==> src/rtl/wb_pkg.sv <==
// -----------------------------------------------------------------------------
// wb_pkg
// Shared Wishbone definitions for the scratchpad slice.
//   WB_DW / WB_SELW : bus data width and byte-enable width
//   wb_rsp_t        : one slot of the response pipeline {valid, err, data}
//   wb_byte_merge   : applies a byte-enable mask to a stored word
// -----------------------------------------------------------------------------
package wb_pkg;

  localparam int WB_DW   = 32;
  localparam int WB_SELW = WB_DW / 8;

  typedef struct packed {
    logic             valid;
    logic             err;
    logic [WB_DW-1:0] data;
  } wb_rsp_t;

  // Lanes with sel=1 take the new byte, lanes with sel=0 keep the old byte.
  function automatic logic [WB_DW-1:0] wb_byte_merge(
    input logic [WB_DW-1:0]   old_word,
    input logic [WB_DW-1:0]   new_word,
    input logic [WB_SELW-1:0] sel
  );
    logic [WB_DW-1:0] merged;
    merged = old_word;
    for (int b = 0; b < WB_SELW; b++) begin
      if (sel[b]) begin
        merged[8*b +: 8] = new_word[8*b +: 8];
      end else begin
        merged[8*b +: 8] = old_word[8*b +: 8];
      end
    end
    return merged;
  endfunction

endpackage

==> src/rtl/wb_rsp_pipe.sv <==
// -----------------------------------------------------------------------------
// wb_rsp_pipe
// DEPTH-deep shift register of wb_rsp_t. A response entering at i_* appears
// on o_* exactly DEPTH cycles later. i_flush clears every valid bit on the
// next edge (bus cycle abort); data/err bits are don't-care once invalid.
//   i_clk, i_rst_n          : clock, async active-low reset
//   i_flush                 : synchronous clear of all valids
//   i_valid, i_err, i_data  : response launched this cycle
//   o_valid, o_err, o_data  : response leaving the last stage
// -----------------------------------------------------------------------------
module wb_rsp_pipe
  import wb_pkg::*;
#(
  parameter int DEPTH = 2
) (
  input  logic             i_clk,
  input  logic             i_rst_n,
  input  logic             i_flush,
  input  logic             i_valid,
  input  logic             i_err,
  input  logic [WB_DW-1:0] i_data,
  output logic             o_valid,
  output logic             o_err,
  output logic [WB_DW-1:0] o_data
);

  wb_rsp_t r_stage [DEPTH];
  wb_rsp_t w_next  [DEPTH];

  // Next contents: shift by one stage, then kill every valid on a flush.
  always_comb begin
    w_next[0] = '{valid: i_valid, err: i_err, data: i_data};
    for (int k = 1; k < DEPTH; k++) begin
      w_next[k] = r_stage[k-1];
    end
    for (int k = 0; k < DEPTH; k++) begin
      w_next[k].valid = w_next[k].valid & ~i_flush;
    end
  end

  // Stage registers; reset drops every in-flight response.
  always_ff @(posedge i_clk or negedge i_rst_n) begin
    if (!i_rst_n) begin
      for (int k = 0; k < DEPTH; k++) begin
        r_stage[k] <= '0;
      end
    end else begin
      r_stage <= w_next;
    end
  end

  assign o_valid = r_stage[DEPTH-1].valid;
  assign o_err   = r_stage[DEPTH-1].err;
  assign o_data  = r_stage[DEPTH-1].data;

endmodule

==> src/rtl/wb_scratchpad.sv <==
// -----------------------------------------------------------------------------
// wb_scratchpad
// Pipelined Wishbone slave RAM of 2**AW 32-bit words at byte address BASE.
// Byte-masked writes and word reads complete with ack (or err for addresses
// outside the window) exactly ACK_LAT cycles after acceptance. At most
// MAX_OUT requests are in flight; stall is raised while that limit is reached.
//   i_clk, i_rst_n              : clock, async active-low reset
//   i_s_cyc, i_s_stb_ena        : bus cycle, request strobe
//   i_s_stb_we/addr/data/sel    : request attributes
//   o_s_stb_rdy (= !o_s_stall)  : request may be accepted
//   o_s_ack, o_s_err            : one-cycle completion pulses
//   o_s_stall                   : back-pressure
//   o_s_*_rdy                   : always 1
//   o_rdata                     : read data, valid with o_s_ack of a read
// -----------------------------------------------------------------------------
module wb_scratchpad
  import wb_pkg::*;
#(
  parameter int          AW      = 6,
  parameter logic [31:0] BASE    = 32'h0000_0000,
  parameter int          ACK_LAT = 2,
  parameter int          MAX_OUT = 2
) (
  input  logic               i_clk,
  input  logic               i_rst_n,
  input  logic               i_s_cyc,
  input  logic               i_s_stb_ena,
  input  logic               i_s_stb_we,
  input  logic [31:0]        i_s_stb_addr,
  input  logic [WB_DW-1:0]   i_s_stb_data,
  input  logic [WB_SELW-1:0] i_s_stb_sel,
  output logic               o_s_stb_rdy,
  output logic               o_s_ack,
  output logic               o_s_stall,
  output logic               o_s_err,
  output logic               o_s_ack_rdy,
  output logic               o_s_stall_rdy,
  output logic               o_s_err_rdy,
  output logic [WB_DW-1:0]   o_rdata
);

  localparam int             DEPTH     = 2 ** AW;
  localparam int             OW        = $clog2(MAX_OUT + 1);
  localparam logic [OW-1:0]  MAX_OUT_C = OW'(MAX_OUT);
  localparam logic [OW-1:0]  ONE_C     = OW'(1);

  logic [WB_DW-1:0] r_mem [DEPTH];
  logic [OW-1:0]    r_out;
  logic [OW-1:0]    w_out_next;

  logic             w_stall;
  logic             w_accept;
  logic             w_hit;
  logic [AW-1:0]    w_idx;
  logic             w_rsp_valid;
  logic             w_rsp_err;
  logic [WB_DW-1:0] w_rsp_data;
  logic             w_pipe_valid;
  logic             w_pipe_err;
  logic [WB_DW-1:0] w_pipe_data;
  logic             w_unused;

  // No look-ahead: a response retiring this cycle does not release the stall.
  assign w_stall  = i_s_cyc & (r_out == MAX_OUT_C);
  assign w_accept = i_s_cyc & i_s_stb_ena & ~w_stall;
  assign w_hit    = (i_s_stb_addr[31:AW+2] == BASE[31:AW+2]);
  assign w_idx    = i_s_stb_addr[AW+1:2];
  assign w_unused = ^i_s_stb_addr[1:0];

  // Response launched on accept; RAM is read before this edge's write lands.
  always_comb begin
    w_rsp_valid = w_accept;
    w_rsp_err   = w_accept & ~w_hit;
    w_rsp_data  = '0;
    if (w_accept & w_hit & ~i_s_stb_we) begin
      w_rsp_data = r_mem[w_idx];
    end else begin
      w_rsp_data = '0;
    end
  end

  // RAM write port; contents are deliberately not reset.
  always_ff @(posedge i_clk) begin
    if (i_rst_n & w_accept & w_hit & i_s_stb_we) begin
      r_mem[w_idx] <= wb_byte_merge(r_mem[w_idx], i_s_stb_data, i_s_stb_sel);
    end
  end

  // Outstanding count: abort clears it, simultaneous accept+retire is a no-op.
  always_comb begin
    w_out_next = r_out;
    if (!i_s_cyc) begin
      w_out_next = '0;
    end else if (w_accept & ~w_pipe_valid) begin
      w_out_next = r_out + ONE_C;
    end else if (~w_accept & w_pipe_valid) begin
      w_out_next = r_out - ONE_C;
    end else begin
      w_out_next = r_out;
    end
  end

  // Outstanding counter register.
  always_ff @(posedge i_clk or negedge i_rst_n) begin
    if (!i_rst_n) begin
      r_out <= '0;
    end else begin
      r_out <= w_out_next;
    end
  end

  wb_rsp_pipe #(
    .DEPTH (ACK_LAT)
  ) u_rsp_pipe (
    .i_clk   (i_clk),
    .i_rst_n (i_rst_n),
    .i_flush (~i_s_cyc),
    .i_valid (w_rsp_valid),
    .i_err   (w_rsp_err),
    .i_data  (w_rsp_data),
    .o_valid (w_pipe_valid),
    .o_err   (w_pipe_err),
    .o_data  (w_pipe_data)
  );

  assign o_s_stall     = w_stall;
  assign o_s_stb_rdy   = ~w_stall;
  assign o_s_ack       = w_pipe_valid & ~w_pipe_err;
  assign o_s_err       = w_pipe_valid & w_pipe_err;
  assign o_rdata       = w_pipe_data;
  assign o_s_ack_rdy   = 1'b1;
  assign o_s_stall_rdy = 1'b1;
  assign o_s_err_rdy   = 1'b1;

endmodule

==> config.mk <==
export PLATFORM = asap7
export DESIGN_NAME = wb_scratchpad
export DESIGN_NICKNAME = d
export VERILOG_FILES = /design/src/rtl/wb_pkg.sv /design/src/rtl/wb_rsp_pipe.sv /design/src/rtl/wb_scratchpad.sv
export SDC_FILE = /design/constraint.sdc
export NUM_CORES = 2
export LEC_CHECK = 0
export ABC_AREA = 1
export BUFFER_PORTS_ARGS = -buffer_cell BUFx2_ASAP7_75t_R
export CORE_MARGIN = 1.5
export CORE_UTILIZATION = 55
export CORNER = TC
export DETAILED_ROUTE_END_ITERATION = 8
export PLACE_DENSITY = 0.77
export RECOVER_POWER = 100
export SLEW_MARGIN = 25
export SYNTH_ARGS = -nofsm -noshare
export SYNTH_HDL_FRONTEND = slang
export SYNTH_SLANG_ARGS = --single-unit
export TNS_END_PERCENT = 1
==> constraint.sdc <==
# times in ps, capacitances in fF
create_clock -name i_clk -period 410 [get_ports i_clk]
set_clock_uncertainty 20 [all_clocks]
set_input_delay 123 -clock i_clk [delete_from_list [all_inputs] [get_ports i_clk]]
set_output_delay 123 -clock i_clk [all_outputs]
set_load 1 [all_outputs]
==> flow_metrics.env <==
export IMPL_grt_max_degree=71
export IMPL_cts_max_level=3
export IMPL_vdd_ir_drop_max_uv=4448
export IMPL_critical_path_class="in -> reg"
export IMPL_finish_utilization_pct=60.08
export IMPL_clock_path_buffers=4
export IMPL_die_ht_um=60.04
export IMPL_critPathArrivalTime_ps=529
export IMPL_routed_wl_mm=45.87
export IMPL_worst_r2r_path_cells=14
export IMPL_regToRegEndpoint="r_mem[52][4]"
export IMPL_synth_yosys_seq_area_share_pct=34.86
export IMPL_syn_cell_area_um2=1789
export IMPL_worstHoldStart="u_rsp_pipe.r_stage[42]"
export IMPL_detail_route_drc_violations=0
export IMPL_clk_insertion_delay_late_ps=132
export IMPL_p_per_area_nw_per_um2=6657
export IMPL_final_design_area_no_fill_um2=1943
export IMPL_drive_gt1_share_pct=15.08
export IMPL_fin_crit_sh_pct=108.2
export IMPL_switching_share_pct=23.88
export IMPL_grt_busiest_layer="M2"
export IMPL_core_um2=3233
export IMPL_placed_area_um2=1840
export IMPL_worstHoldEndpoint="u_rsp_pipe.o_data[8]"
export IMPL_comb_power_share_pct=8.5
export IMPL_clk_pin_slew_ps=18
export IMPL_cts_tree="done"
export IMPL_drtAntennaViolNets=0
export IMPL_power_leakage_uw=1.973
export IMPL_ff2ff_setup_slack_ps=-22
export IMPL_n_antenna_cell=0
export IMPL_via_count_of_the_first_global_routing_pass=107200
export IMPL_die_x_um=60.04
export IMPL_io_buffer_count=106
export IMPL_fill_cells=15730
export IMPL_cts_inserted_buffers=120
export IMPL_grt_remaining_overflow=0
export IMPL_whs_path_depth=1
export IMPL_synth_area_per_cell_um2=0.1274
export IMPL_critPathMaxFanout=10
export IMPL_startpoint_of_the_most_critical_register_to_register_path="r_out[1]"
export IMPL_die_area_um2=3605
export IMPL_avgRoutedWirePerCell_um=2.986
export IMPL_first_pass_grt_wire_length_mm=66.04
export IMPL_hold_path_class="reg -> reg"
export IMPL_cts_root_buf="BUFx16f"
export IMPL_ioPinCount=112
export IMPL_area_delta_synth_final_pct=8.563
export IMPL_critical_path_endpoint_type="flop"
export IMPL_cts_sink_count=2118
export IMPL_status="finished with violations"
export IMPL_ys_seq_elements=2118
export IMPL_setup_violations=1866
export IMPL_dr_pass1_iters=6
export IMPL_fin_crit_period_ps=443.7
export IMPL_num_nets_final=14710
export IMPL_groute_usage_overall_pct=14.72
export IMPL_global_route_usage_m3_pct=30.66
export IMPL_required_ps=496
export IMPL_cellInternalPower_uw=9843
export IMPL_yosys_warnings=1
export IMPL_power_share_clock_pct=44.8
export IMPL_worst_slack_ps=-33.70
export IMPL_final_hold_viol_count=0
export IMPL_vias_per_cell=8.223
export IMPL_netlist_cell_type_count=28
export IMPL_relSlewSlack_pct=52.02
export IMPL_gp_congestion=0.6112
export IMPL_rsz_0062_raised_after_global_routing="true"
export IMPL_synthesis_instances=14050
export IMPL_max_slew_worst_pin_slew_ps=153.5
export IMPL_max_cap_violations=0
export IMPL_initial_core_util_pct=55.34
export IMPL_p_seq_share_pct=46.7
export IMPL_drtIter0Drc=1635
export IMPL_grt_use_m2_pct=35.02
export IMPL_worstSetupStartpointType="input port"
export IMPL_p_switching_uw=3088
export IMPL_violations="setup timing"
export IMPL_vias=126300
export IMPL_gr_usage_m4_pct=4.125
export IMPL_finalMaxSlewViolations=0
export IMPL_dp_final_hpwl_mm=32.98
export IMPL_placement_rows=210
export IMPL_fmaxAchievable_mhz=2254
==> worst max-delay path, stage by stage <==
cell and delay, ps:
BUFx12f 16, INVx13 12, BUFx24 32, BUFx4f 23, BUFx6f 25, BUFx6f 22
NOR2x1 15, OAI21x1 12, AOI21x1 16, OAI21x1 19, NAND2x1 26, NOR2x1 32
NAND2x1 28, AOI21x1 20, BUFx6f 31, BUFx6f 22, AOI21x1 17
==> layout by cell type, fill, tap and decap left out, types with 54 or more instances in the layout <==
master / count
AOI21x1: 4632
INVx1: 2126
NOR2x1: 2070
DFFHQNx1: 2048
OAI21x1: 1272
BUFx3: 842
BUFx6f: 660
NAND2x1: 191
BUFx24: 134
BUFx2: 118
BUFx12f: 98
AND2x2: 79
TIEHIx1: 73
DFFASRHQNx1: 70
BUFx10: 54
==> cell type report <==
type | count | area (um^2) | share of cell area [%]
tie | 73 | 3.193 | 0.1644
inverter | 2133 | 94.04 | 4.841
clock inverter | 39 | 4.520 | 0.2327
multi-input combinational | 8384 | 913.2 | 47.01
timing repair buffer | 1802 | 222.5 | 11.45
clock buffer | 181 | 63.03 | 3.244
sequential | 2118 | 623.7 | 32.11
tap | 632 | 18.43 | 0.9486
==> registers in the layout, indices dropped and copies added, names as in the netlist <==
name                count
r_out                   2
u_rsp_pipe.o_err        1
u_rsp_pipe.r_stage     34
u_rsp_pipe.o_data      32
r_mem                2048
u_rsp_pipe.o_valid      1
==> worst max-delay path by stage <==
stage / start / to / cells after the start
floorplan: i_s_stb_addr[2] / r_mem[0][2] / 15
global placement: i_s_stb_addr[2] / r_mem[37][24] / 15
detailed placement: i_s_stb_addr[2] / r_mem[36][24] / 15
CTS: r_out[1] / o_s_stb_rdy / 5
global route: r_out[1] / r_mem[39][19] / 13
finish: i_s_stb_addr[2] / r_mem[50][29] / 17
==> through the flow <==
stage | TNS (ps) | std cells | setup WS [ps] | hold WS, ps | total power [uW]
4_1_cts | -1588 | 15250 | -28.15 | 0.1945 | 12850
5_1_grt | -20746 | 15360 | -30.75 | 6.924 | 13090
6_report | -23620 | 15360 | -33.70 | 18.67 | 12930
3_5_place_dp | -273833 | 15020 | -177.9 | 26.91 | 7281
2_1_floorplan | -17224 | 14120 | -9.602 | 26.63 | 7107
3_3_place_gp | -272782 | 15020 | -177.8 | 27.06 | 7281
==> Yosys cell counts (all sizes together) <==
master / instances / share of area [%]
AOI21: 4632 / 30
INV: 2133 / 5.2
NOR2: 2115 / 10
DFFHQN: 2048 / 33
BUF: 1414 / 9.3
OAI21: 1272 / 8.3
NAND2: 199 / 0.97
AND2: 134 / 0.66
DFFASRHQN: 70 / 1.5
AND3: 11 / 0.054
NAND3: 9 / 0.081
AO21: 6 / 0.029
OAI22: 2 / 0.016
NOR3: 1 / 0.0090
OA21: 1 / 0.0057
TIEHI: 1 / 0.0024
XNOR2: 1 / 0.0090
XOR2: 1 / 0.0090
==> layer usage <==
metal  wire, um  up-vias
M1            -    45720
M2        15140    70730
M3        22730     9378
M4         7338      471
M5          640       20
M6           21        0
M7            0        -
==> timing repair <==
item	CTS	global route
pin swaps	17	104
setup buffers	5	86
endpoints found under the setup margin	1288	2030
gates resized for setup	138	277
hold buffers	1	2
gates cloned	1	28
hold endpoints to repair	1	2
==> cells by family (layout without fill, tap and decap cells) <==
family	after synthesis	in the layout	share of synthesized area (%)
AND/OR/NAND/NOR	2469	2469	12.11
buffers and inverters	3547	4155	14.48
XOR/XNOR	2	2	0.01793
AO/OA/AOI/OAI	5913	5913	38.54
flip-flops	2118	2118	34.86
other	1	73	0.002444
==> power by group through the flow <==
stage               Sequential (uW)  Combinational [uW]  Clock (uW)
floorplan                      6250                 855           0
global placement               6250                1030           0
detailed placement             6250                1030           0
CTS                            6050                1040        5760
global route                   6020                1120        5940
finish                         6040                1100        5790
Note: power is estimated with default switching activity, not from simulation.
